This run uses the IHP SG13G2 PDK with a modified .lib file. The gates' delay, capacitance and power values were changed, so the results differ from those of the original IHP SG13G2. The other PDK files (.lef, .gds, wire RC) are unchanged.

**config.mk**
```make
export PLATFORM = ihp-sg13g2
export DESIGN_NAME = muldiv_unit_flat
export DESIGN_NICKNAME = d
export VERILOG_FILES = /design/src/rtl/muldiv_pkg.sv /design/src/rtl/muldiv_unit_if.sv /design/src/rtl/muldiv_unit_cond_negate.sv /design/src/rtl/muldiv_unit.sv /design/src/flat_wrapper.sv
export SDC_FILE = /design/constraint.sdc
export NUM_CORES = 1
export LEC_CHECK = 0
export BUFFER_PORTS_ARGS = -buffer_cell sg13g2_buf_2
export CAP_MARGIN = 25
export CORE_AREA = 18 18 253 490
export CTS_BUF_LIST = sg13g2_buf_8
export DETAILED_ROUTE_END_ITERATION = 6
export DIE_AREA = 0 0 271 508
export LIB_FILES = /design/modified/sg13g2_stdcell_typ_1p20V_25C.lib
export PLACE_DENSITY_LB_ADDON = 0.3
export SLEW_MARGIN = 20
export SYNTH_ARGS = -nofsm -noshare
export SYNTH_HDL_FRONTEND = slang
export SYNTH_SLANG_ARGS = --single-unit
```
**constraint.sdc**
```tcl
create_clock -name clk -period 2.2 [get_ports clk]
set_input_delay 0.33 -clock clk [delete_from_list [all_inputs] [get_ports clk]]
set_output_delay 0.33 -clock clk [all_outputs]
set_load 0.1 [all_outputs]
```
**src/rtl/muldiv_pkg.sv**
```systemverilog
// Shared encodings for the iterative multiply/divide unit.
package muldiv_pkg;

  typedef enum logic [1:0] {
    OpMultu = 2'b00,
    OpMult  = 2'b01,
    OpDivu  = 2'b10,
    OpDiv   = 2'b11
  } op_e;

  typedef enum logic [1:0] {
    StIdle,
    StCalc,
    StFixup,
    StDone
  } state_e;

endpackage

```
**src/rtl/muldiv_unit_if.sv**
```systemverilog
// Issue/result bundle between the EX stage and the multiply/divide unit.
interface muldiv_unit_if #(
    parameter int unsigned WIDTH = 32
);
  logic             start_i;
  logic [1:0]       op_i;
  logic [WIDTH-1:0] a_i;
  logic [WIDTH-1:0] b_i;
  logic             flush_i;
  logic             hilo_we_i;
  logic             hilo_sel_i;
  logic [WIDTH-1:0] wdata_i;
  logic             busy_o;
  logic             done_o;
  logic [WIDTH-1:0] hi_o;
  logic [WIDTH-1:0] lo_o;
  logic             div_by_zero_o;

  modport master (
    output start_i, op_i, a_i, b_i, flush_i, hilo_we_i, hilo_sel_i, wdata_i,
    input  busy_o, done_o, hi_o, lo_o, div_by_zero_o
  );

  modport slave (
    input  start_i, op_i, a_i, b_i, flush_i, hilo_we_i, hilo_sel_i, wdata_i,
    output busy_o, done_o, hi_o, lo_o, div_by_zero_o
  );
endinterface

```
**src/rtl/muldiv_unit_cond_negate.sv**
```systemverilog
// Conditional two's-complement negation, used for magnitudes and sign fix-up.
module cond_negate #(
    parameter int unsigned W = 32
) (
    input  logic         neg,
    input  logic [W-1:0] a,
    output logic [W-1:0] y
);
  assign y = neg ? -a : a;
endmodule

```
**src/rtl/muldiv_unit.sv**
```systemverilog
// Iterative radix-2 multiply / restoring divide with architectural HI/LO.
// Signed ops run on operand magnitudes; signs are restored in FIXUP.
module muldiv_unit
  import muldiv_pkg::*;
#(
    parameter int unsigned WIDTH = 32,
    parameter int unsigned CNT_W = $clog2(WIDTH) + 1
) (
    input logic          clk,
    input logic          reset,
    muldiv_unit_if.slave bus
);

  state_e           state_q;
  logic [CNT_W-1:0] cnt_q;
  logic [WIDTH-1:0] acc_hi_q, acc_lo_q, mag_b_q, orig_a_q;
  logic             is_div_q, neg_res_q, neg_rem_q, dbz_pend_q;
  logic [WIDTH-1:0] hi_q, lo_q;
  logic             busy_q, done_q, dbz_q;

  op_e              op;
  logic             op_signed, op_div, neg_a, neg_b, accept;
  logic [WIDTH-1:0] abs_a, abs_b;
  logic [WIDTH:0]   mul_sum, rem_sh, rem_sub;
  logic             rem_ge;
  logic [2*WIDTH-1:0] prod_fix;
  logic [WIDTH-1:0] quot_fix, rem_fix;

  assign op        = op_e'(bus.op_i);
  assign op_signed = (op == OpMult) || (op == OpDiv);
  assign op_div    = (op == OpDivu) || (op == OpDiv);
  assign neg_a     = op_signed & bus.a_i[WIDTH-1];
  assign neg_b     = op_signed & bus.b_i[WIDTH-1];
  assign accept    = ((state_q == StIdle) || (state_q == StDone)) && bus.start_i && !bus.flush_i;

  cond_negate #(.W(WIDTH)) u_abs_a (.neg(neg_a), .a(bus.a_i), .y(abs_a));
  cond_negate #(.W(WIDTH)) u_abs_b (.neg(neg_b), .a(bus.b_i), .y(abs_b));

  // Multiply: add multiplicand when the low bit is set, shift the pair right.
  assign mul_sum = {1'b0, acc_hi_q} + (acc_lo_q[0] ? {1'b0, mag_b_q} : '0);
  // Divide: shift the dividend bit into the partial remainder, subtract if it fits.
  assign rem_sh  = {acc_hi_q, acc_lo_q[WIDTH-1]};
  assign rem_ge  = rem_sh >= {1'b0, mag_b_q};
  assign rem_sub = rem_sh - {1'b0, mag_b_q};

  cond_negate #(.W(2*WIDTH)) u_fix_prod (
    .neg(neg_res_q), .a({acc_hi_q, acc_lo_q}), .y(prod_fix)
  );
  cond_negate #(.W(WIDTH)) u_fix_quot (.neg(neg_res_q), .a(acc_lo_q), .y(quot_fix));
  cond_negate #(.W(WIDTH)) u_fix_rem  (.neg(neg_rem_q), .a(acc_hi_q), .y(rem_fix));

  always_ff @(posedge clk) begin
    if (reset) begin
      state_q    <= StIdle;
      cnt_q      <= '0;
      acc_hi_q   <= '0;
      acc_lo_q   <= '0;
      mag_b_q    <= '0;
      orig_a_q   <= '0;
      is_div_q   <= 1'b0;
      neg_res_q  <= 1'b0;
      neg_rem_q  <= 1'b0;
      dbz_pend_q <= 1'b0;
      hi_q       <= '0;
      lo_q       <= '0;
      busy_q     <= 1'b0;
      done_q     <= 1'b0;
      dbz_q      <= 1'b0;
    end else begin
      case (state_q)
        StIdle, StDone: begin
          done_q <= 1'b0;
          if (bus.hilo_we_i) begin
            if (bus.hilo_sel_i) hi_q <= bus.wdata_i;
            else                lo_q <= bus.wdata_i;
          end
          if (accept) begin
            state_q    <= StCalc;
            busy_q     <= 1'b1;
            cnt_q      <= CNT_W'(WIDTH - 1);
            acc_hi_q   <= '0;
            acc_lo_q   <= abs_a;
            mag_b_q    <= abs_b;
            orig_a_q   <= bus.a_i;
            is_div_q   <= op_div;
            neg_res_q  <= neg_a ^ neg_b;
            neg_rem_q  <= neg_a;
            dbz_pend_q <= op_div && (bus.b_i == '0);
            dbz_q      <= 1'b0;
          end else begin
            state_q <= StIdle;
          end
        end
        StCalc: begin
          if (bus.flush_i) begin
            state_q <= StIdle;
            busy_q  <= 1'b0;
          end else begin
            if (is_div_q) begin
              acc_hi_q <= rem_ge ? rem_sub[WIDTH-1:0] : rem_sh[WIDTH-1:0];
              acc_lo_q <= {acc_lo_q[WIDTH-2:0], rem_ge};
            end else begin
              {acc_hi_q, acc_lo_q} <= {mul_sum, acc_lo_q[WIDTH-1:1]};
            end
            cnt_q <= cnt_q - CNT_W'(1);
            if (cnt_q == '0) state_q <= StFixup;
          end
        end
        StFixup: begin
          busy_q <= 1'b0;
          if (bus.flush_i) begin
            state_q <= StIdle;
          end else begin
            state_q <= StDone;
            done_q  <= 1'b1;
            if (dbz_pend_q) begin
              hi_q  <= orig_a_q;
              lo_q  <= '1;
              dbz_q <= 1'b1;
            end else if (is_div_q) begin
              hi_q <= rem_fix;
              lo_q <= quot_fix;
            end else begin
              {hi_q, lo_q} <= prod_fix;
            end
          end
        end
        default: state_q <= StIdle;
      endcase
    end
  end

  assign bus.busy_o        = busy_q;
  assign bus.done_o        = done_q;
  assign bus.hi_o          = hi_q;
  assign bus.lo_o          = lo_q;
  assign bus.div_by_zero_o = dbz_q;

endmodule

```
**src/flat_wrapper.sv**
```systemverilog
// flat-port wrapper written by rule: the top's interface ports become plain ports
module muldiv_unit_flat import muldiv_pkg::*;
#(
    parameter int unsigned WIDTH = 32,
    parameter int unsigned CNT_W = $clog2(WIDTH) + 1
)
  (clk, reset, bus_start_i, bus_op_i, bus_a_i, bus_b_i, bus_flush_i, bus_hilo_we_i, bus_hilo_sel_i, bus_wdata_i, bus_busy_o, bus_done_o, bus_hi_o, bus_lo_o, bus_div_by_zero_o);
  muldiv_unit_if #(.WIDTH(WIDTH)) bus_i ();
  input logic clk;
  input logic reset;
  input wire logic [$bits(bus_i.start_i)-1:0] bus_start_i;
  input wire logic [$bits(bus_i.op_i)-1:0] bus_op_i;
  input wire logic [$bits(bus_i.a_i)-1:0] bus_a_i;
  input wire logic [$bits(bus_i.b_i)-1:0] bus_b_i;
  input wire logic [$bits(bus_i.flush_i)-1:0] bus_flush_i;
  input wire logic [$bits(bus_i.hilo_we_i)-1:0] bus_hilo_we_i;
  input wire logic [$bits(bus_i.hilo_sel_i)-1:0] bus_hilo_sel_i;
  input wire logic [$bits(bus_i.wdata_i)-1:0] bus_wdata_i;
  output wire logic [$bits(bus_i.busy_o)-1:0] bus_busy_o;
  output wire logic [$bits(bus_i.done_o)-1:0] bus_done_o;
  output wire logic [$bits(bus_i.hi_o)-1:0] bus_hi_o;
  output wire logic [$bits(bus_i.lo_o)-1:0] bus_lo_o;
  output wire logic [$bits(bus_i.div_by_zero_o)-1:0] bus_div_by_zero_o;
  assign bus_i.start_i = bus_start_i;
  assign bus_i.op_i = bus_op_i;
  assign bus_i.a_i = bus_a_i;
  assign bus_i.b_i = bus_b_i;
  assign bus_i.flush_i = bus_flush_i;
  assign bus_i.hilo_we_i = bus_hilo_we_i;
  assign bus_i.hilo_sel_i = bus_hilo_sel_i;
  assign bus_i.wdata_i = bus_wdata_i;
  assign bus_busy_o = bus_i.busy_o;
  assign bus_done_o = bus_i.done_o;
  assign bus_hi_o = bus_i.hi_o;
  assign bus_lo_o = bus_i.lo_o;
  assign bus_div_by_zero_o = bus_i.div_by_zero_o;
  muldiv_unit #(.WIDTH(WIDTH), .CNT_W(CNT_W)) u_core (.clk(clk), .reset(reset), .bus(bus_i));
endmodule
```
**ihp-sg13g2_excerpts/config.mk**
```make
# Excerpt of ihp-sg13g2/config.mk
# A value set with ?= is a default, which the design's own settings replace.
export DONT_USE_CELLS += \
sg13g2_lgcp_1 \
sg13g2_sighold \
sg13g2_slgcp_1 \
sg13g2_dfrbp_2
export IO_PLACER_V ?= Metal2
export IO_PLACER_H ?= Metal3
export CORE_MARGIN ?= 17.5
export PLACE_DENSITY ?= 0.65
export MIN_ROUTING_LAYER    ?= Metal2
export MAX_ROUTING_LAYER    ?= Metal5
```
**ihp-sg13g2_excerpts/tech.lef**
```lef
# Excerpt of ihp-sg13g2/lef/sg13g2_tech.lef
LAYER Metal2
  TYPE ROUTING ;
  DIRECTION VERTICAL ;
  PITCH 0.48 ;
  WIDTH 0.20 ;
END Metal2
LAYER Metal3
  TYPE ROUTING ;
  DIRECTION HORIZONTAL ;
  PITCH 0.42 ;
  WIDTH 0.20 ;
END Metal3
LAYER Metal4
  TYPE ROUTING ;
  DIRECTION VERTICAL ;
  PITCH 0.48 ;
  WIDTH 0.20 ;
END Metal4
LAYER Metal5
  TYPE ROUTING ;
  DIRECTION HORIZONTAL ;
  PITCH 0.42 ;
  WIDTH 0.20 ;
END Metal5
# Excerpt of ihp-sg13g2/lef/sg13g2_stdcell.lef
SITE CoreSite
  CLASS CORE ;
  SIZE 0.48 BY 3.78 ;
END CoreSite
```
**ihp-sg13g2_excerpts/setRC.tcl**
```tcl
# Excerpt of ihp-sg13g2/setRC.tcl
# kohm/um and pF/um, for estimates until the routed wires are extracted.
set_layer_rc -layer Metal2 -resistance 2.53519E-03 -capacitance 1.69121E-04
set_layer_rc -layer Metal3 -resistance 1.54329E-03 -capacitance 1.82832E-04
set_layer_rc -layer Metal4 -resistance 6.31424E-04 -capacitance 1.66454E-04
set_layer_rc -layer Metal5 -resistance 6.84051E-04 -capacitance 8.57431E-05
set_wire_rc -signal -resistance 2.07259E-03 -capacitance 1.73072E-04
set_wire_rc -clock -resistance 2.48603E-03 -capacitance 1.44812E-04
```
**ihp-sg13g2_excerpts/modified/cells.lib**
```liberty
/* modified .lib: these are not the original PDK's values */
/* Excerpt of the modified library that the flow read. Cells: for some kinds of gate, the type with
   the most total area after synthesis of the first run. Some cells of the worst setup path after
   layout of the first run are included. Some of that path's arcs have their delay table, with only
   the index points near the path's slews and loads. Where several tables fit an arc's edges, the
   slowest sets its delay; tables that set no delay on this path are left out. Further tables are
   examples, with their first few index points only. Other cells, attributes and tables are omitted.
   */
/* /design/modified/sg13g2_stdcell_typ_1p20V_25C.lib (modified) */
library (sg13g2_stdcell_typ_1p20V_25C) {
  delay_model : table_lookup;
  capacitive_load_unit (1,pf);
  leakage_power_unit : "1pW";
  time_unit : "1ns";
  voltage_unit : "1V";
  nom_voltage : 1.2;
  power_lut_template (POWER_7x7ds1) {
    variable_1 : input_transition_time;
    variable_2 : total_output_net_capacitance;
  }
  lu_table_template (TIMING_DELAY_7x7ds1) {
    variable_1 : input_net_transition;
    variable_2 : total_output_net_capacitance;
  }
  power_lut_template (passive_POWER_7x1ds1) {
    variable_1 : input_transition_time;
  }
  cell (sg13g2_a21oi_1) {
    area : 9.072;
    cell_leakage_power : 53.8042;
    pin (Y) {
      direction : "output";
      function : "!((A1*A2)+B1)";
      max_capacitance : 0.3;
      internal_power () {
        related_pin : "B1";
        rise_power (POWER_7x7ds1) {
          index_1 ("0.0186, 0.0966, 0.174");
          index_2 ("0.001, 0.0234, 0.039");
          values ( \
            "0.00438751, 0.00526291, 0.00518216", \
            "0.00427122, 0.00477602, 0.00486999", \
            "0.0045725, 0.00462625, 0.00474267" \
          );
        }
      }
    }
    pin (A1) {
      direction : "input";
      capacitance : 0.0022303;
    }
    pin (A2) {
      direction : "input";
      capacitance : 0.00225662;
    }
    pin (B1) {
      direction : "input";
      capacitance : 0.00212993;
    }
  }
  cell (sg13g2_a221oi_1) {
    area : 14.5152;
    pin (Y) {
      direction : "output";
      function : "!((A1*A2)+(B1*B2)+C1)";
      max_capacitance : 0.3;
      timing () {
        related_pin : "B2";
        timing_sense : negative_unate;
        timing_type : combinational;
        when : "(A1 * !A2 * B1 * !C1)";
        cell_rise (TIMING_DELAY_7x7ds1) {
          index_1 ("0.0186, 0.0966");
          index_2 ("0.0234, 0.039");
          values ( \
            "0.196416, 0.284258", \
            "0.216058, 0.304113" \
          );
        }
      }
    }
    pin (A1) {
      direction : "input";
      capacitance : 0.00219525;
    }
    pin (A2) {
      direction : "input";
      capacitance : 0.00222183;
    }
    pin (B1) {
      direction : "input";
      capacitance : 0.00216415;
    }
    pin (B2) {
      direction : "input";
      capacitance : 0.00223524;
    }
    pin (C1) {
      direction : "input";
      capacitance : 0.00211337;
    }
  }
  cell (sg13g2_and2_1) {
    area : 9.072;
    cell_leakage_power : 107.336;
    pin (X) {
      direction : "output";
      function : "(A*B)";
      max_capacitance : 0.3;
      timing () {
        related_pin : "A";
        timing_sense : positive_unate;
        timing_type : combinational;
        cell_rise (TIMING_DELAY_7x7ds1) {
          index_1 ("0.0186, 0.0966");
          index_2 ("0.001, 0.0234");
          values ( \
            "0.0676235, 0.137784", \
            "0.100457, 0.17161" \
          );
        }
      }
    }
    pin (A) {
      direction : "input";
      capacitance : 0.00188149;
    }
    pin (B) {
      direction : "input";
      capacitance : 0.00187673;
    }
  }
  cell (sg13g2_buf_1) {
    area : 7.2576;
    cell_leakage_power : 78.3251;
    pin (X) {
      direction : "output";
      function : "A";
      max_capacitance : 0.3;
    }
    pin (A) {
      direction : "input";
      capacitance : 0.00226339;
    }
  }
  cell (sg13g2_buf_2) {
    area : 9.072;
    pin (X) {
      direction : "output";
      function : "A";
      max_capacitance : 0.6;
      timing () {
        related_pin : "A";
        timing_sense : positive_unate;
        timing_type : combinational;
        cell_rise (TIMING_DELAY_7x7ds1) {
          index_1 ("0.0186, 0.0966, 0.174, 0.3294");
          index_2 ("0.001, 0.0468");
          values ( \
            "0.0426119, 0.0959135", \
            "0.0710664, 0.125189", \
            "0.0894771, 0.144726", \
            "0.116122, 0.174585" \
          );
        }
      }
    }
    pin (A) {
      direction : "input";
      capacitance : 0.00261926;
    }
  }
  cell (sg13g2_dfrbpq_1) {
    area : 48.9888;
    cell_leakage_power : 270.573;
    pin (Q) {
      direction : "output";
      function : "IQ";
      max_capacitance : 0.3;
      timing () {
        related_pin : "CLK";
        timing_sense : non_unate;
        timing_type : rising_edge;
        cell_fall (TIMING_DELAY_7x7ds1) {
          index_1 ("0.0186, 0.0966");
          index_2 ("0.001, 0.0234, 0.039");
          values ( \
            "0.143485, 0.19448, 0.22667", \
            "0.178461, 0.229573, 0.261891" \
          );
        }
      }
    }
    pin (CLK) {
      direction : "input";
      capacitance : 0.00235423;
      internal_power () {
        rise_power (passive_POWER_7x1ds1) {
          index_1 ("0.0186, 0.0966, 0.174");
          values ( \
            "0.0165702, 0.0159907, 0.0160303" \
          );
        }
      }
    }
    pin (D) {
      direction : "input";
      capacitance : 0.00120668;
    }
    pin (RESET_B) {
      direction : "input";
      capacitance : 0.00432366;
    }
    ff (IQ,IQN) {
      clear : "RESET_B'";
      clocked_on : "CLK";
      next_state : "D";
    }
  }
  cell (sg13g2_inv_1) {
    area : 5.4432;
    cell_leakage_power : 35.2818;
    pin (Y) {
      direction : "output";
      function : "!(A)";
      max_capacitance : 0.3;
      timing () {
        related_pin : "A";
        timing_sense : negative_unate;
        timing_type : combinational;
        cell_rise (TIMING_DELAY_7x7ds1) {
          index_1 ("0.0186, 0.0966");
          index_2 ("0.001, 0.0234");
          values ( \
            "0.0189195, 0.0781051", \
            "0.0366467, 0.117189" \
          );
        }
      }
    }
    pin (A) {
      direction : "input";
      capacitance : 0.00240866;
    }
  }
  cell (sg13g2_mux2_1) {
    area : 18.144;
    cell_leakage_power : 125.633;
    pin (X) {
      direction : "output";
      function : "(!S*A0)+(S*A1)";
      max_capacitance : 0.3;
      timing () {
        related_pin : "A0";
        timing_sense : positive_unate;
        timing_type : combinational;
        cell_rise (TIMING_DELAY_7x7ds1) {
          index_1 ("0.0186, 0.0966, 0.174");
          index_2 ("0.001, 0.0234");
          values ( \
            "0.0598771, 0.1134", \
            "0.0867929, 0.140568", \
            "0.105109, 0.159561" \
          );
        }
      }
    }
    pin (A0) {
      direction : "input";
      capacitance : 0.00194638;
    }
    pin (A1) {
      direction : "input";
      capacitance : 0.00201923;
    }
    pin (S) {
      direction : "input";
      capacitance : 0.00353522;
    }
  }
  cell (sg13g2_nand2_1) {
    area : 7.2576;
    cell_leakage_power : 34.1232;
    pin (Y) {
      direction : "output";
      function : "!(A*B)";
      max_capacitance : 0.3;
    }
    pin (A) {
      direction : "input";
      capacitance : 0.00196243;
    }
    pin (B) {
      direction : "input";
      capacitance : 0.00202512;
    }
  }
  cell (sg13g2_nand4_1) {
    area : 10.8864;
    pin (Y) {
      direction : "output";
      function : "!(A*B*C*D)";
      max_capacitance : 0.3;
      timing () {
        related_pin : "A";
        timing_sense : negative_unate;
        timing_type : combinational;
        cell_fall (TIMING_DELAY_7x7ds1) {
          index_1 ("0.0186, 0.0966, 0.174");
          index_2 ("0.001, 0.0234");
          values ( \
            "0.0685706, 0.283452", \
            "0.0999406, 0.323401", \
            "0.122044, 0.363294" \
          );
        }
      }
    }
    pin (A) {
      direction : "input";
      capacitance : 0.0019523;
    }
    pin (B) {
      direction : "input";
      capacitance : 0.00204703;
    }
    pin (C) {
      direction : "input";
      capacitance : 0.00205977;
    }
    pin (D) {
      direction : "input";
      capacitance : 0.00203955;
    }
  }
  cell (sg13g2_nor2_1) {
    area : 7.2576;
    cell_leakage_power : 30.6817;
    pin (Y) {
      direction : "output";
      function : "!(A+B)";
      max_capacitance : 0.3;
      internal_power () {
        related_pin : "B";
        rise_power (POWER_7x7ds1) {
          index_1 ("0.0186, 0.0966");
          index_2 ("0.001, 0.0234");
          values ( \
            "0.0029629, 0.00351708", \
            "0.00285225, 0.00318111" \
          );
        }
      }
    }
    pin (A) {
      direction : "input";
      capacitance : 0.00307109;
    }
    pin (B) {
      direction : "input";
      capacitance : 0.00294825;
    }
  }
  cell (sg13g2_nor4_2) {
    area : 21.7728;
    pin (Y) {
      direction : "output";
      function : "!(A+B+C+D)";
      max_capacitance : 0.6;
      timing () {
        related_pin : "C";
        timing_sense : negative_unate;
        timing_type : combinational;
        cell_rise (TIMING_DELAY_7x7ds1) {
          index_1 ("0.0186, 0.0966");
          index_2 ("0.001, 0.0468, 0.078");
          values ( \
            "0.0603831, 0.241894, 0.363626", \
            "0.0760089, 0.259135, 0.381235" \
          );
        }
      }
    }
    pin (A) {
      direction : "input";
      capacitance : 0.00581647;
    }
    pin (B) {
      direction : "input";
      capacitance : 0.00577433;
    }
    pin (C) {
      direction : "input";
      capacitance : 0.00572878;
    }
    pin (D) {
      direction : "input";
      capacitance : 0.00558931;
    }
  }
  cell (sg13g2_o21ai_1) {
    area : 9.072;
    cell_leakage_power : 97.5128;
    pin (Y) {
      direction : "output";
      function : "!((A1+A2)*B1)";
      max_capacitance : 0.3;
      timing () {
        related_pin : "B1";
        timing_sense : negative_unate;
        timing_type : combinational;
        when : "(!A1 * A2)";
        cell_fall (TIMING_DELAY_7x7ds1) {
          index_1 ("0.0186, 0.0966, 0.174");
          index_2 ("0.001, 0.0234");
          values ( \
            "0.0317538, 0.130438", \
            "0.0533714, 0.171501", \
            "0.0648508, 0.206604" \
          );
        }
      }
    }
    pin (A1) {
      direction : "input";
      capacitance : 0.00333783;
    }
    pin (A2) {
      direction : "input";
      capacitance : 0.00330719;
    }
    pin (B1) {
      direction : "input";
      capacitance : 0.00317753;
    }
  }
  cell (sg13g2_or2_1) {
    area : 9.072;
    cell_leakage_power : 55.1496;
    pin (X) {
      direction : "output";
      function : "(A+B)";
      max_capacitance : 0.3;
    }
    pin (A) {
      direction : "input";
      capacitance : 0.00202437;
    }
    pin (B) {
      direction : "input";
      capacitance : 0.00188364;
    }
  }
  cell (sg13g2_or4_1) {
    area : 14.5152;
    pin (X) {
      direction : "output";
      function : "(A+B+C+D)";
      max_capacitance : 0.3;
      timing () {
        related_pin : "A";
        timing_sense : positive_unate;
        timing_type : combinational;
        cell_fall (TIMING_DELAY_7x7ds1) {
          index_1 ("0.0186, 0.0966");
          index_2 ("0.001, 0.0234, 0.039");
          values ( \
            "0.13788, 0.202236, 0.232623", \
            "0.157257, 0.221597, 0.252516" \
          );
        }
      }
    }
    pin (A) {
      direction : "input";
      capacitance : 0.00212204;
    }
    pin (B) {
      direction : "input";
      capacitance : 0.00204766;
    }
    pin (C) {
      direction : "input";
      capacitance : 0.0020208;
    }
    pin (D) {
      direction : "input";
      capacitance : 0.00195348;
    }
  }
  cell (sg13g2_tiehi) {
    area : 7.2576;
    cell_leakage_power : 40.6463;
    pin (L_HI) {
      direction : "output";
      function : "1";
    }
  }
  cell (sg13g2_xnor2_1) {
    area : 14.5152;
    cell_leakage_power : 116.86;
    pin (Y) {
      direction : "output";
      function : "!(A^B)";
      max_capacitance : 0.3;
    }
    pin (A) {
      direction : "input";
      capacitance : 0.0037666;
    }
    pin (B) {
      direction : "input";
      capacitance : 0.00340917;
    }
  }
  cell (sg13g2_xor2_1) {
    area : 14.5152;
    pin (X) {
      direction : "output";
      function : "(A^B)";
      max_capacitance : 0.3;
      timing () {
        related_pin : "B";
        timing_sense : non_unate;
        timing_type : combinational;
        cell_rise (TIMING_DELAY_7x7ds1) {
          index_1 ("0.0186, 0.0966, 0.174");
          index_2 ("0.001, 0.0234");
          values ( \
            "0.041315, 0.150156", \
            "0.0629007, 0.176544", \
            "0.075248, 0.198802" \
          );
        }
      }
    }
    pin (A) {
      direction : "input";
      capacitance : 0.00384933;
    }
    pin (B) {
      direction : "input";
      capacitance : 0.00344086;
    }
  }
}
```
# results with the modified .lib
# After elaboration in Yosys (flattened, before gate mapping)
# Cells that the tools add are included.
dict set report word_totals {
  register_bits 207
  inputBits 104
  out_inout_bits 67
  word_cells 106
}
dict set report op_classes {
  n_addsub 8
  order_cmp 1
  n_eq_ne 15
  muxes 44
  bitwise 3
  n_reduce_logical 20
}
# cell n
set op_table {}
lappend op_table {{two-way mux 32 bit} 22}
lappend op_table {{case mux 32 bit (2 select lines)} 4}
lappend op_table {{negator 32 bit} 4}
lappend op_table {{two-way mux 64 bit} 1}
lappend op_table {{negator 64 bit} 1}
lappend op_table {{adder 32 x 32 -> 33 bit} 1}
lappend op_table {{>= comparator 33 x 32 -> 1 bit} 1}
lappend op_table {{logical NOT 32 bit} 1}
lappend op_table {{subtractor 32 bit} 1}
lappend op_table {{two-way mux 6 bit} 2}
lappend op_table {{inequality test 2 bit, second input constant} 6}
lappend op_table {{case mux 6 bit (2 select lines)} 1}
lappend op_table {{AND reduction 4 bit} 3}
lappend op_table {{equality test 2 bit, second input constant} 4}
lappend op_table {{two-way mux 1 bit} 7}
lappend op_table {{logical NOT 6 bit} 1}
lappend op_table {{two-way mux 2 bit} 3}
lappend op_table {{case mux 2 bit (3 select lines)} 1}
lappend op_table {{AND reduction 2 bit} 3}
lappend op_table {{subtractor 6 x 1 -> 6 bit, second input constant} 1}
lappend op_table {{equality test 2 x 1 -> 1 bit, second input constant} 2}
lappend op_table {{inequality test 2 x 1 -> 1 bit, second input constant} 2}
lappend op_table {{case mux 1 bit (2 select lines)} 2}
lappend op_table {{nonzero test 2 bit} 2}
lappend op_table {{other kinds (10)} 15}

# Logic depth before layout (Yosys ltp)
# Gate-level depths: netlist of the first run.
dict set report logic_depth {
  ltp_word 6
  ltp_mapped 20
  depth_no_buf 13
}

# Hierarchy
# Synthesis of the first run repeated with hierarchy kept, for this count alone.
dict set report hier_totals {
  cells_unflattened 3042
  area_unflattened_um2 37342.1
}
# mod instances cells_per_inst area_per_inst_um2 seq_area_each_um2
set by_module_without_submodules {}
lappend by_module_without_submodules {muldiv_unit 1 2364 30080.9 10140.7}
lappend by_module_without_submodules {{cond_negate at u_core.u_abs_a ...} 4 96 1066.9 0.0}
lappend by_module_without_submodules {{cond_negate at u_core.u_fix_prod} 1 294 2993.8 0.0}

# Least setup slack after synthesis of the first run
# Ideal clock, no wire load.
dict set report synth_timing {
  path_kind {input-to-reg}
  from {in bus_b_i[0]}
  to {reg u_core.mag_b_q[31]}
  setup_time_ns 0.106
  t_arrival_ns 1.948
  required_ns 2.094
  setup_slack_ns 0.146
  cell_stages 19
  n_path_buf 6
  path_cell_list {buf_4 > nor4_2 > and4_1 > buf_2 > nand4_1 > buf_1 > nor4_2 > and4_1 > nand2b_2 > buf_2 > or4_1 > buf_4 > or4_1 > buf_4 > nand2b_1 > or3_1 > o21ai_1 > a22oi_1 > inv_2}
}
dict set report synth_between {
  elab_chain_len 2
}
# element line_no
set synth_rtl {}
lappend synth_rtl {{start, declared} flat_wrapper.sv:14} ;# input wire logic [$bits(bus_i.b_i)-1:0] bus_b_i;
lappend synth_rtl {{negator 32 bit} muldiv_unit_cond_negate.sv:9} ;# assign y = neg ? -a : a;
lappend synth_rtl {{two-way mux 32 bit} muldiv_unit_cond_negate.sv:9}
lappend synth_rtl {{end signal, assigned} muldiv_unit.sv:83} ;# mag_b_q <= abs_b;
lappend synth_rtl {{end, declared} muldiv_unit.sv:16} ;# logic [WIDTH-1:0] acc_hi_q, acc_lo_q, mag_b_q, orig_a_q;
# No other way between the ends.
# A chain may end at the register's enable or synchronous reset.

# Worst setup path after layout of the first run
dict set report layout_timing {
  from {reg u_core.acc_lo_q[0]}
  to {reg u_core.hi_q[3], in the netlist u_core.bus.hi_o[3]}
}
dict set report layout_between {
  elab_chain_len 6
}
# element line_no
set layout_rtl {}
lappend layout_rtl {{start, declared} muldiv_unit.sv:16}
lappend layout_rtl {{start signal, assigned} muldiv_unit.sv:82} ;# acc_lo_q <= abs_a;
lappend layout_rtl {{start signal, assigned} muldiv_unit.sv:101} ;# acc_lo_q <= {acc_lo_q[WIDTH-2:0], rem_ge};
lappend layout_rtl {{start signal, assigned} muldiv_unit.sv:103} ;# {acc_hi_q, acc_lo_q} <= {mul_sum, acc_lo_q[WIDTH-1:1]};
lappend layout_rtl {{negator 64 bit} muldiv_unit_cond_negate.sv:9}
lappend layout_rtl {{two-way mux 64 bit} muldiv_unit_cond_negate.sv:9}
lappend layout_rtl {{two-way mux 32 bit} muldiv_unit.sv:120} ;# end else if (is_div_q) begin
lappend layout_rtl {{two-way mux 32 bit} muldiv_unit.sv:116} ;# if (dbz_pend_q) begin
lappend layout_rtl {{two-way mux 32 bit} muldiv_unit.sv:111} ;# if (bus.flush_i) begin
lappend layout_rtl {{case mux 32 bit (2 select lines)} muldiv_unit.sv:70} ;# case (state_q)
lappend layout_rtl {{end signal, assigned} muldiv_unit.sv:74} ;# if (bus.hilo_sel_i) hi_q <= bus.wdata_i;
lappend layout_rtl {{end signal, assigned} muldiv_unit.sv:117} ;# hi_q <= orig_a_q;
lappend layout_rtl {{end signal, assigned} muldiv_unit.sv:121} ;# hi_q <= rem_fix;
lappend layout_rtl {{end, declared} muldiv_unit.sv:18} ;# logic [WIDTH-1:0] hi_q, lo_q;
# No other way between the ends. The select of a mux whose other input is x is not followed.

# The excerpt's cells in the synthesized netlist of the first run
# lib_cell n area_um2
set synth_cells_by_type {}
lappend synth_cells_by_type {dfrbpq_1 207 10140.7}
lappend synth_cells_by_type {nor2_1 334 2424.0}
lappend synth_cells_by_type {a21oi_1 256 2322.4}
lappend synth_cells_by_type {xnor2_1 156 2264.4}
lappend synth_cells_by_type {buf_1 303 2199.1}
lappend synth_cells_by_type {nand2_1 282 2046.6}
lappend synth_cells_by_type {o21ai_1 221 2004.9}
lappend synth_cells_by_type {a221oi_1 84 1219.3}
lappend synth_cells_by_type {xor2_1 65 943.5}
lappend synth_cells_by_type {inv_1 107 582.4}
lappend synth_cells_by_type {mux2_1 30 544.3}
lappend synth_cells_by_type {nand4_1 29 315.7}
lappend synth_cells_by_type {or2_1 32 290.3}
lappend synth_cells_by_type {buf_2 28 254.0}
lappend synth_cells_by_type {and2_1 25 226.8}
lappend synth_cells_by_type {or4_1 9 130.6}
lappend synth_cells_by_type {nor4_2 5 108.9}
lappend synth_cells_by_type {tiehi 1 7.3}
lappend synth_cells_by_type {{other types (17)} 453 4690.5}
lappend synth_cells_by_type {{all cells} 2627 32715.7}

# Worst setup path after layout of the first run, arc by arc
# Loads are pin plus wire capacitance. Wire resistance can move a delay away from a plain table lookup.
dict set report layout_launch {
  path_kind {reg-to-reg}
  launch_clk_at_ns 0.2147
}
# lib_cell arc edges input_wire_delay_ns in_slew_ns load_cap_pF arc_delay_ns out_arrival_ns
set layout_arcs {}
lappend layout_arcs {dfrbpq_1 CLK->Q rise->fall 0.0000 0.0260 0.0098 0.1668 0.3816}
lappend layout_arcs {or4_1 A->X fall->fall 0.0001 0.0361 0.0133 0.1774 0.5590}
lappend layout_arcs {nor4_2 D->Y fall->rise 0.0003 0.0552 0.0150 0.1048 0.6641}
lappend layout_arcs {nand4_1 A->Y rise->fall 0.0005 0.1195 0.0031 0.1283 0.7929}
lappend layout_arcs {buf_2 A->X fall->fall 0.0000 0.1053 0.0127 0.0882 0.8811}
lappend layout_arcs {nor4_2 C->Y fall->rise 0.0001 0.0259 0.0079 0.0891 0.9703}
lappend layout_arcs {nand3_1 A->Y rise->fall 0.0001 0.0872 0.0143 0.1838 1.1542}
lappend layout_arcs {o21ai_1 A1->Y fall->rise 0.0003 0.1750 0.0054 0.1538 1.3082}
lappend layout_arcs {buf_2 A->X rise->rise 0.0001 0.1052 0.0244 0.1004 1.4087}
lappend layout_arcs {buf_2 A->X rise->rise 0.0002 0.0464 0.0328 0.0898 1.4987}
lappend layout_arcs {o21ai_1 B1->Y rise->fall 0.0002 0.0579 0.0046 0.0602 1.5590}
lappend layout_arcs {xor2_1 B->X fall->rise 0.0000 0.0523 0.0162 0.1255 1.6846}
lappend layout_arcs {nand2b_1 B->Y rise->fall 0.0005 0.1358 0.0070 0.1191 1.8042}
lappend layout_arcs {a221oi_1 B2->Y fall->rise 0.0001 0.0768 0.0275 0.2339 2.0382}
lappend layout_arcs {buf_2 A->X rise->rise 0.0012 0.2530 0.0072 0.1107 2.1501}
lappend layout_arcs {a21o_1 B1->X rise->rise 0.0001 0.0278 0.0024 0.0392 2.1894}
dict set report layout_path_end {
  t_arrival_ns 2.1894
  required_ns 2.3038
  setup_slack_ns 0.1144
}

# results with the modified .lib
==> flow_metrics.env, run 1 <==
export IMPL_cts_hold_buf=0
export IMPL_setup_tns_after_final_layout_ns=0
export IMPL_power_uw=13100
export IMPL_grt_total_usage_pct=10.2
export IMPL_deepest_clock_path_buffer_count=3
export IMPL_finalWeightedCongestion=0.554
export IMPL_total_number_of_yosys_warnings=1
export IMPL_areaGrowthSynthToFinish_pct=12.9
export IMPL_synth_seq_area_share_pct=31.0
export IMPL_postSynthAreaPerCell_um2=12.5
export IMPL_slew_limit_headroom_pct=83.7
export IMPL_worst_clock_skew_ns=0.0156
export IMPL_clock_sinks=207
export IMPL_worst_ep_required_time_ns=2.30
export IMPL_antenna_left=0
export IMPL_cts_root_buffer_cell="sg13g2_buf_8"
export IMPL_timing_critical_path_fanout_max=8
export IMPL_ys_flop_type="sg13g2_dfrbpq_1"
export IMPL_post_dp_hpwl_mm=93.6
export IMPL_max_vdd_ir_drop_mv=15.3
export IMPL_path_clk_slew_ns=0.03
export IMPL_ff_latch_area_um2=10100
export IMPL_max_freq_mhz=479
export IMPL_via_count=20500
export IMPL_synth_distinct_cells=35
export IMPL_power_sequential_fraction_pct=62.1
export IMPL_hold_class="register to register"
export IMPL_drc=0
export IMPL_die_h_um=508
export IMPL_cts_tree="built"
export IMPL_wire_length_of_the_first_global_routing_pass_mm=154
export IMPL_hold_start="u_core.acc_lo_q[11]"
export IMPL_fanout_violations=0
export IMPL_cp_data_arrival_time_ns=2.19
export IMPL_transition_time_at_the_pin_with_the_least_slew_margin_ns=0.409
export IMPL_critical_path_buf_inv_count=4
export IMPL_detail_route_wl_per_cell_um=35.5
export IMPL_multiInputGateArea_um2=19400
export IMPL_io_port_bufs=170
export IMPL_syn_area_um2=32700
export IMPL_drt_first_pass_iters=5
export IMPL_detail_route_iter0_violations=2020
export IMPL_yosys_cell_count_top_type="sg13g2_nor2_1"
export IMPL_critical_path_startpoint="u_core.acc_lo_q[0]"
export IMPL_worst_path_most_repeated_cell="sg13g2_buf_2"
export IMPL_path_class="register to register"
export IMPL_number_of_i_o_pins=171
export IMPL_power_leakage_uw=3.18
export IMPL_placeableCoreArea_um2=110000
export IMPL_switchingPower_uw=2300
export IMPL_clk_latency_ns=0.22
export IMPL_timing_final_crit_share_pct=94.8
export IMPL_vias_in_the_first_global_route=18600
export IMPL_critPathTopFamily="simple AND/OR/NAND/NOR gates"
export IMPL_powerDensity_nw_per_um2=355
export IMPL_p_int_uw=10800
export IMPL_num_antenna_cells=0
export IMPL_tapcell_inserted=0
export IMPL_clock_power_share_pct=21.8
export IMPL_cp_end_kind="register"
export IMPL_start_util_pct=29.7
export IMPL_yosys_area_top_type="sg13g2_dfrbpq_1"
export IMPL_run_status="completed"
export IMPL_finalWorstPathRequiredPeriod_ns=2.09
export IMPL_placementRows=124
export IMPL_cts_htree_levels=2
export IMPL_drive_gt1_share_pct=8.78
export IMPL_finish_utilization_pct=33.6
export IMPL_worstSetupStartpointType="register"
export IMPL_power_combinational_fraction_pct=16.1
export IMPL_grt_start_max_net_pins=9
export IMPL_max_cap_violations=0
export IMPL_synth_largest_type_area_fraction_pct=31.0
export IMPL_cp_slowest_stage_delay_ns=0.23
export IMPL_worstPathCellList="or4_1 -> nor4_2 -> nand4_1 -> buf_2 -> nor4_2 -> nand3_1 -> o21ai_1 -> buf_2 -> buf_2 -> o21ai_1 -> xor2_1 -> nand2b_1 -> a221oi_1 -> buf_2 -> a21o_1"
export IMPL_postRouteWirelength_mm=109
export IMPL_netSwitchingFraction_pct=17.6
export IMPL_report_final_slew_viol_count=0
export IMPL_die_area_um2=138000
export IMPL_n_fill_cell=7639
export IMPL_post_layout_nets=3190
export IMPL_synth_common_cells="sg13g2_nor2_1 (334), sg13g2_buf_1 (303), sg13g2_nand2_1 (282), sg13g2_a21oi_1 (256), sg13g2_o21ai_1 (221)"
export IMPL_ys_top_cells_by_area="sg13g2_dfrbpq_1 (31%), sg13g2_nor2_1 (7.4%), sg13g2_a21oi_1 (7.1%)"
export IMPL_timing_final_hold_violations=0
export IMPL_setup_reg_to_reg_worst_slack_ns=0.11
export IMPL_grt_ovfl_total=0
export IMPL_hold_slack_ns=0.246
export IMPL_crit_slowest_cell="sg13g2_a221oi_1"
export IMPL_antenna_found_initial=0
export IMPL_chipWidth_um=271
export IMPL_cts_buffers=31
export IMPL_post_synth_inst_count=2627
export IMPL_postSynthRegisterBits=207
export IMPL_finalSetupViolCount=0
export IMPL_worstReg2RegStart="u_core.acc_lo_q[0]"
export IMPL_routed_via_density=6.65
registers in the layout (all words and copies together) (netlist names):
register	flops
u_core.neg_rem_q	1
u_core.mag_b_q	32
u_core.bus.lo_o	32
u_core.bus.hi_o	32
u_core.bus.div_by_zero_o	1
u_core.acc_lo_q	32
u_core.bus.done_o	1
u_core.state_q	2
u_core.bus.busy_o	1
u_core.acc_hi_q	32
u_core.cnt_q	6
u_core.dbz_pend_q	1
u_core.is_div_q	1
u_core.orig_a_q	32
u_core.neg_res_q	1
tightest hold or removal path: stages (launching register included):
cell and delay [ns]:
sg13g2_dfrbpq_1 0.16, sg13g2_a21oi_1 0.04, sg13g2_nor2_1 0.02
kinds of logic after synthesis:
family	Yosys count	synth area share (%)
mux	30	1.66
buf+inv	454	9.99
simple gates	1061	27.2
other cells	1	0.0222
xor+xnor	221	9.81
compound gates	653	20.3
flops	207	31.0
layout make-up:
type	count	area share, %
clock inverters	1	0.0147
tie cells	207	4.07
flip-flops and latches	207	27.5
repair buffers	566	12.3
multi-input cells	1965	52.4
clock buffers	33	2.11
inverters	108	1.61
layer usage:
metal | GRT usage, % | vias to the layer above | routed length [um]
Metal4 | 2.12 | 7 | 14300
Metal5 | 0 | - | 45
Metal3 | 10.7 | 1156 | 33800
Metal1 | - | 9672 | -
Metal2 | 30.2 | 9686 | 61300
placed cells by master, fill, tap and decap left out, types with 3 or more instances in the layout:
cell / Yosys / layout
sg13g2_buf_2: 28 / 207
sg13g2_and2_1: 25 / 25
sg13g2_xor2_1: 65 / 65
sg13g2_a21oi_1: 256 / 255
sg13g2_or3_1: 11 / 11
sg13g2_nor3_1: 91 / 91
sg13g2_inv_1: 107 / 105
sg13g2_nand3_1: 54 / 54
sg13g2_o21ai_1: 221 / 221
sg13g2_a221oi_1: 84 / 84
sg13g2_xnor2_1: 156 / 156
sg13g2_nand2_1: 282 / 279
sg13g2_buf_1: 303 / 352
sg13g2_or2_1: 32 / 32
sg13g2_nor4_1: 42 / 40
sg13g2_nand4_1: 29 / 29
sg13g2_nand3b_1: 11 / 11
sg13g2_nor2b_1: 42 / 42
sg13g2_inv_2: 1 / 4
sg13g2_nand2_2: 1 / 4
sg13g2_nor2_1: 334 / 333
sg13g2_a21o_1: 50 / 49
sg13g2_buf_8: 1 / 35
sg13g2_a22oi_1: 42 / 42
sg13g2_or4_1: 9 / 9
sg13g2_nand2b_2: 1 / 3
sg13g2_nand2b_1: 74 / 72
sg13g2_buf_4: 14 / 5
sg13g2_nor4_2: 5 / 7
sg13g2_and4_1: 4 / 4
sg13g2_mux2_1: 30 / 30
sg13g2_dfrbpq_1: 207 / 205
sg13g2_and3_1: 13 / 13
sg13g2_tiehi: 1 / 207
per-stage QoR:
step                      area, um^2  setup slack (ns)  instances
after global routing           36900          -0.00423       3087
after CTS                      36700            0.0898       3073
after global placement         36000            0.0678       3039
after floorplan                34200             0.146       2833
final                          36900             0.114       3087
after detailed placement       36000            0.0968       3039
power by group through the flow:
| stage | sequential [uW] | clock (uW) | combinational (uW) |
|---|---|---|---|
| floorplan | 8330 | 0 | 1260 |
| global placement | 8190 | 0 | 2080 |
| detailed placement | 8200 | 0 | 2080 |
| CTS | 8130 | 2890 | 2080 |
| global route | 8150 | 3030 | 2280 |
| finish | 8140 | 2860 | 2110 |
timing repair:
item | in CTS | in global routing
resized for setup | 0 | 22
endpoints found under the setup margin | 0 | 8
setup buffers | 0 | 15
path summary, 6_finish.rpt:
kind,end,depth (start not counted)
setup / recovery,u_core.bus.hi_o[3],15
hold / removal,u_core.acc_lo_q[11],2
setup reg to reg,u_core.bus.hi_o[3],15
hold reg to reg,u_core.acc_lo_q[11],2
Power figures use the tool's default switching activity.
==> run 2, diff against run 1 <==
--- a/config.mk
+++ b/config.mk
@@ -13,6 +13,7 @@
 export DIE_AREA = 0 0 271 508
 export LIB_FILES = /design/modified/sg13g2_stdcell_typ_1p20V_25C.lib
 export PLACE_DENSITY_LB_ADDON = 0.3
+export SETUP_SLACK_MARGIN = 0.2
 export SLEW_MARGIN = 20
 export SYNTH_ARGS = -nofsm -noshare
 export SYNTH_HDL_FRONTEND = slang
# results with the modified .lib
==> run 2 against run 1 <==
- cell count increased by 2.2%
- global-route usage about the same
- core utilization increased by 0.93 points
- clock-buffer cell count unchanged
- largest power group unchanged
- routed wire length increased by 1.7%
- cell area increased by 2.8%
- largest cell class unchanged
- total power increased by 1.2%
==> flow_metrics.env, run 2 (synthesis results as in run 1) <==
export IMPL_hold_class="register to register"
export IMPL_power_uw=13300
export IMPL_slew_limit_headroom_pct=80.4
export IMPL_start_util_pct=29.7
export IMPL_timing_final_hold_violations=0
export IMPL_worst_ep_required_time_ns=2.30
export IMPL_top_layer_used="Metal5"
export IMPL_placeableCoreArea_um2=110000
export IMPL_chipWidth_um=271
export IMPL_drive_gt1_share_pct=11.5
export IMPL_max_cap_violations=0
export IMPL_number_of_i_o_pins=171
export IMPL_wire_length_on_metal2_mm=61.6
export IMPL_cp_endpoint="u_core.acc_hi_q[25]"
export IMPL_timing_final_crit_share_pct=92.6
export IMPL_r2r_end="u_core.acc_hi_q[25]"
export IMPL_max_vdd_ir_drop_mv=15.9
export IMPL_drt_first_pass_iters=7
export IMPL_layout_commonest_cell="sg13g2_buf_1"
export IMPL_run_status="completed"
export IMPL_wire_length_of_the_first_global_routing_pass_mm=155
export IMPL_grt_total_usage_pct=10.3
export IMPL_hold_slack_ns=0.245
export IMPL_detail_route_wl_per_cell_um=35.3
export IMPL_deepest_clock_path_buffer_count=3
export IMPL_n_fill_cell=7532
export IMPL_powerDensity_nw_per_um2=349
export IMPL_grt_start_max_net_pins=9
export IMPL_hold_start="u_core.acc_lo_q[11]"
export IMPL_path_clk_slew_ns=0.03
export IMPL_max_freq_mhz=491
export IMPL_setup_reg_to_reg_worst_slack_ns=0.16
export IMPL_critical_path_startpoint="u_core.acc_hi_q[17]"
export IMPL_power_leakage_uw=3.15
export IMPL_via_count=21200
export IMPL_drc=0
export IMPL_finalSetupViolCount=0
export IMPL_num_antenna_cells=0
export IMPL_post_dp_hpwl_mm=93.6
export IMPL_worstReg2RegStart="u_core.acc_hi_q[17]"
export IMPL_transition_time_at_the_pin_with_the_least_slew_margin_ns=0.491
export IMPL_timing_critical_path_fanout_max=3
export IMPL_antenna_left=0
export IMPL_metal3_length_mm=34.5
export IMPL_antenna_found_initial=0
export IMPL_cts_hold_buf=0
export IMPL_die_h_um=508
export IMPL_clk_latency_ns=0.22
export IMPL_most_common_layout_cells="sg13g2_buf_1 (379), sg13g2_nor2_1 (326), sg13g2_nand2_1 (261), sg13g2_a21oi_1 (246), sg13g2_buf_2 (231)"
export IMPL_cp_end_kind="register"
export IMPL_cts_htree_levels=2
export IMPL_fanout_violations=0
export IMPL_io_port_bufs=170
export IMPL_tapcell_inserted=0
export IMPL_cts_buffers=31
export IMPL_finalWeightedCongestion=0.553
export IMPL_report_final_slew_viol_count=0
export IMPL_detailroute_wirelength_metal4_mm=15.2
export IMPL_finalWorstPathRequiredPeriod_ns=2.04
export IMPL_post_layout_nets=3258
export IMPL_path_class="register to register"
export IMPL_cp_data_arrival_time_ns=2.14
export IMPL_die_area_um2=138000
export IMPL_setup_tns_after_final_layout_ns=0
export IMPL_vias_in_the_first_global_route=18600
export IMPL_detail_route_iter0_violations=2066
export IMPL_worst_clock_skew_ns=0.0118
export IMPL_finish_utilization_pct=34.5
export IMPL_clock_sinks=207
export IMPL_postRouteWirelength_mm=111
export IMPL_areaGrowthSynthToFinish_pct=16.0
export IMPL_routed_via_density=6.73
export IMPL_worstRegToRegCells=24
export IMPL_placementRows=124
export IMPL_final_cells=3155
export IMPL_rsz0062_at_grt="true"
export IMPL_cts_tree="built"
export IMPL_worstSetupStartpointType="register"
export IMPL_cts_root_buffer_cell="sg13g2_buf_8"
export IMPL_placed_cells=3042
export IMPL_grt_ovfl_total=0
run 2: cell types whose count changed in the layout (fill, tap and decap cells not counted), sizes merged:
cell	previous run	this run
buf	599	667
run 2: per-stage QoR:
stage	instance area [um^2]	worst slack [ns]
global route	38000	0.0491
CTS	37000	0.181
global placement	36100	0.0557
floorplan	34200	0.227
finish	38000	0.162
detailed placement	36100	0.0518
run 2: how the worst min path moves through the flow:
| stage | cells past startpoint | slack [ns] | end |
|---|---|---|---|
| 5_1_grt | 2 | 0.22 | u_core.state_q[1] |
| 3_5_place_dp | 2 | 0.24 | u_core.bus.lo_o[18] |
| 2_1_floorplan | 2 | 0.23 | u_core.acc_lo_q[11] |
| 3_3_place_gp | 2 | 0.24 | u_core.bus.lo_o[18] |
| 4_1_cts | 2 | 0.23 | u_core.state_q[1] |
| 6_report | 2 | 0.24 | u_core.acc_lo_q[11] |
run 2: where the power goes:
group / internal (uW) / switching, uW
combinational: 1030 / 1200
sequential: 8020 / 116
clock: 1830 / 1060
run 2: per-layer routing:
metal | GRT usage [%] | vias to the layer above
Metal1 | - | 9817
Metal5 | 0 | -
Metal4 | 1.85 | 2
Metal3 | 10.9 | 1369
Metal2 | 30.4 | 10000
run 2: area by class of cell:
class / count / area (um^2) / area share (%)
clock buffers: 33 / 778 / 2.05
clock inverters: 1 / 5.44 / 0.0143
inverters: 108 / 591 / 1.56
multi-input cells: 1965 / 19600 / 51.6
flip-flops and latches: 207 / 10200 / 26.8
tie cells: 207 / 1500 / 3.96
repair buffers: 634 / 5330 / 14.0
run 2: timing repair:
action / CTS / global route
gates resized for setup: 11 / 113
cloned: 0 / 0
pin swaps: 12 / 71
setup endpoints to repair: 42 / 62
setup buffers: 15 / 64
run 2: worst max-delay path: stages, from the launching register on:
cell,delay (ns)
sg13g2_dfrbpq_1,0.16
sg13g2_nand2b_1,0.13
sg13g2_nand4_1,0.09
sg13g2_buf_2,0.10
sg13g2_inv_2,0.03
sg13g2_o21ai_1,0.06
sg13g2_buf_4,0.11
sg13g2_nand4_1,0.13
sg13g2_buf_2,0.09
sg13g2_o21ai_1,0.15
sg13g2_buf_1,0.08
sg13g2_buf_1,0.05
sg13g2_buf_1,0.05
sg13g2_buf_1,0.05
sg13g2_buf_2,0.05
sg13g2_buf_1,0.05
sg13g2_buf_1,0.05
sg13g2_buf_1,0.05
sg13g2_buf_1,0.05
sg13g2_buf_2,0.05
sg13g2_nand2_2,0.05
sg13g2_and3_1,0.09
sg13g2_xnor2_1,0.06
sg13g2_a22oi_1,0.04
sg13g2_a221oi_1,0.09
==> run 3, diff against run 2 <==
--- a/config.mk
+++ b/config.mk
@@ -7,10 +7,10 @@
 export LEC_CHECK = 0
 export BUFFER_PORTS_ARGS = -buffer_cell sg13g2_buf_2
 export CAP_MARGIN = 25
-export CORE_AREA = 18 18 253 490
+export CORE_AREA = 24 24 259 496
 export CTS_BUF_LIST = sg13g2_buf_8
 export DETAILED_ROUTE_END_ITERATION = 6
-export DIE_AREA = 0 0 271 508
+export DIE_AREA = 0 0 283 520
 export LIB_FILES = /design/modified/sg13g2_stdcell_typ_1p20V_25C.lib
 export PLACE_DENSITY_LB_ADDON = 0.3
 export SETUP_SLACK_MARGIN = 0.2
# results with the modified .lib
==> run 3 against run 2 <==
- maximum frequency shrank 0.16%
- first-iteration DRC count grew 5.4%
- sequential power is essentially flat
- via count shrank 1.8%
- core utilization shrank 0.20 points
- non-clock buffer count shrank 45
- worst setup slack lost 0.0033 ns
- largest cell class unchanged
==> flow_metrics.env, run 3 (synthesis results as in run 1) <==
export IMPL_run_status="completed"
export IMPL_finalWorstPathRequiredPeriod_ns=2.04
export IMPL_postLayoutCellArea_um2=37700
export IMPL_cp_data_arrival_time_ns=2.14
export IMPL_deepest_clock_path_buffer_count=3
export IMPL_clk_latency_ns=0.22
export IMPL_worstRegToRegCells=17
export IMPL_placeableCoreArea_um2=110000
export IMPL_placed_cell_area_um2=35900
export IMPL_via_count=20800
export IMPL_powerDensity_nw_per_um2=352
export IMPL_placed_cells=3031
export IMPL_path_class="register to register"
export IMPL_cts_htree_levels=2
export IMPL_grt_ovfl_total=0
export IMPL_drt_first_pass_iters=5
export IMPL_start_util_pct=29.7
export IMPL_post_layout_nets=3213
export IMPL_wire_length_of_the_first_global_routing_pass_mm=155
export IMPL_number_of_i_o_pins=171
export IMPL_worst_ep_required_time_ns=2.29
export IMPL_tapcell_inserted=0
export IMPL_slew_limit_headroom_pct=85.1
export IMPL_cp_end_kind="register"
export IMPL_post_dp_hpwl_mm=95.5
export IMPL_drc=0
export IMPL_die_h_um=520
export IMPL_finalWeightedCongestion=0.545
export IMPL_grt_start_max_net_pins=9
export IMPL_hold_start="u_core.bus.lo_o[16]"
export IMPL_worst_clock_skew_ns=0.0122
export IMPL_timing_critical_path_fanout_max=6
export IMPL_finalSetupViolCount=0
export IMPL_cts_buffers=31
export IMPL_die_area_um2=147000
export IMPL_max_freq_mhz=490
export IMPL_cts_root_buffer_cell="sg13g2_buf_8"
export IMPL_chipWidth_um=283
export IMPL_power_leakage_uw=3.16
export IMPL_grt_total_usage_pct=9.65
export IMPL_clock_sinks=207
export IMPL_max_vdd_ir_drop_mv=7.48
export IMPL_routed_via_density=6.70
export IMPL_critical_path_startpoint="u_core.acc_lo_q[3]"
export IMPL_transition_time_at_the_pin_with_the_least_slew_margin_ns=0.373
export IMPL_worstReg2RegStart="u_core.acc_lo_q[3]"
export IMPL_hold_depth=2
export IMPL_finish_utilization_pct=34.3
export IMPL_rsz0062_at_grt="true"
export IMPL_path_clk_slew_ns=0.03
export IMPL_detail_route_iter0_violations=2178
export IMPL_vias_in_the_first_global_route=18500
export IMPL_timing_final_crit_share_pct=92.8
export IMPL_max_cap_violations=0
export IMPL_antenna_left=0
export IMPL_timing_final_hold_violations=0
export IMPL_setup_tns_after_final_layout_ns=0
export IMPL_worstSetupStartpointType="register"
export IMPL_hold_class="register to register"
export IMPL_io_port_bufs=170
export IMPL_cts_tree="built"
export IMPL_fanout_violations=0
export IMPL_setup_reg_to_reg_worst_slack_ns=0.16
export IMPL_num_antenna_cells=0
export IMPL_report_final_slew_viol_count=0
export IMPL_final_cells=3110
export IMPL_areaGrowthSynthToFinish_pct=15.3
export IMPL_postRouteWirelength_mm=112
export IMPL_layout_commonest_cell="sg13g2_buf_1"
export IMPL_antenna_found_initial=0
export IMPL_most_common_layout_cells="sg13g2_buf_1 (349), sg13g2_nor2_1 (329), sg13g2_nand2_1 (274), sg13g2_a21oi_1 (241), sg13g2_o21ai_1 (221)"
export IMPL_detail_route_wl_per_cell_um=36.2
export IMPL_drive_gt1_share_pct=11.4
export IMPL_placementRows=124
[run 3: critical path, cell delays in order (launching register included)]
cell             delay (ns)
sg13g2_dfrbpq_1        0.16
sg13g2_or4_1           0.18
sg13g2_nor4_2          0.16
sg13g2_nand4_1         0.20
sg13g2_buf_2           0.10
sg13g2_nor4_2          0.06
sg13g2_nand3_1         0.10
sg13g2_buf_2           0.09
sg13g2_o21ai_1         0.11
sg13g2_buf_2           0.11
sg13g2_buf_8           0.06
sg13g2_o21ai_1         0.06
sg13g2_inv_1           0.04
sg13g2_o21ai_1         0.05
sg13g2_xnor2_1         0.10
sg13g2_o21ai_1         0.19
sg13g2_nor2_1          0.05
sg13g2_nor4_1          0.08
[run 3: path summary, 6_finish.rpt]
check | end
worst max-delay path | u_core.bus.hi_o[20]
worst min-delay path | u_core.bus.lo_o[16]
worst max register to register | u_core.bus.hi_o[20]
worst min register to register | u_core.bus.lo_o[16]
[run 3: final cells by class]
| cell class | instances | area [um^2] |
|---|---|---|
| inverters | 108 | 597 |
| repair buffers | 589 | 5070 |
| flip-flops and latches | 207 | 10200 |
| clock inverters | 1 | 5.44 |
| clock buffers | 33 | 778 |
| tie cells | 207 | 1500 |
| multi-input cells | 1965 | 19600 |
| fillers | 7588 | 72300 |
[run 3: per-layer routing]
metal   part of all wire, %  GRT usage, %  wire length (um)  vias to the layer above
Metal3                   33          10.9             37100                     1257
Metal4                   13          1.32             14600                       12
Metal1                    -             -                 -                     9738
Metal2                   54          28.4             60800                     9830
Metal5                0.027             0                30                        -
[run 3: what timing repair did]
action / CTS / global route
setup buffers: 5 / 40
gates resized for setup: 9 / 124
endpoints found under the hold margin: 0 / 0
setup endpoints to repair: 36 / 69
pin swaps: 8 / 71
hold buffers: 0 / 0
[run 3: power by group]
part / internal (uW) / switching (uW)
logic: 1050 / 1210
clock network: 1830 / 1050
registers: 8020 / 110
[run 3: through the flow]
step | power [uW] | worst slack [ns] | hold WS (ns)
3_3_place_gp | 10300 | 0.0216 | 0.238
3_5_place_dp | 10300 | 0.00769 | 0.243
4_1_cts | 13200 | 0.199 | 0.223
5_1_grt | 13600 | 0.0130 | 0.211
2_1_floorplan | 9600 | 0.227 | 0.229
6_report | 13300 | 0.159 | 0.248
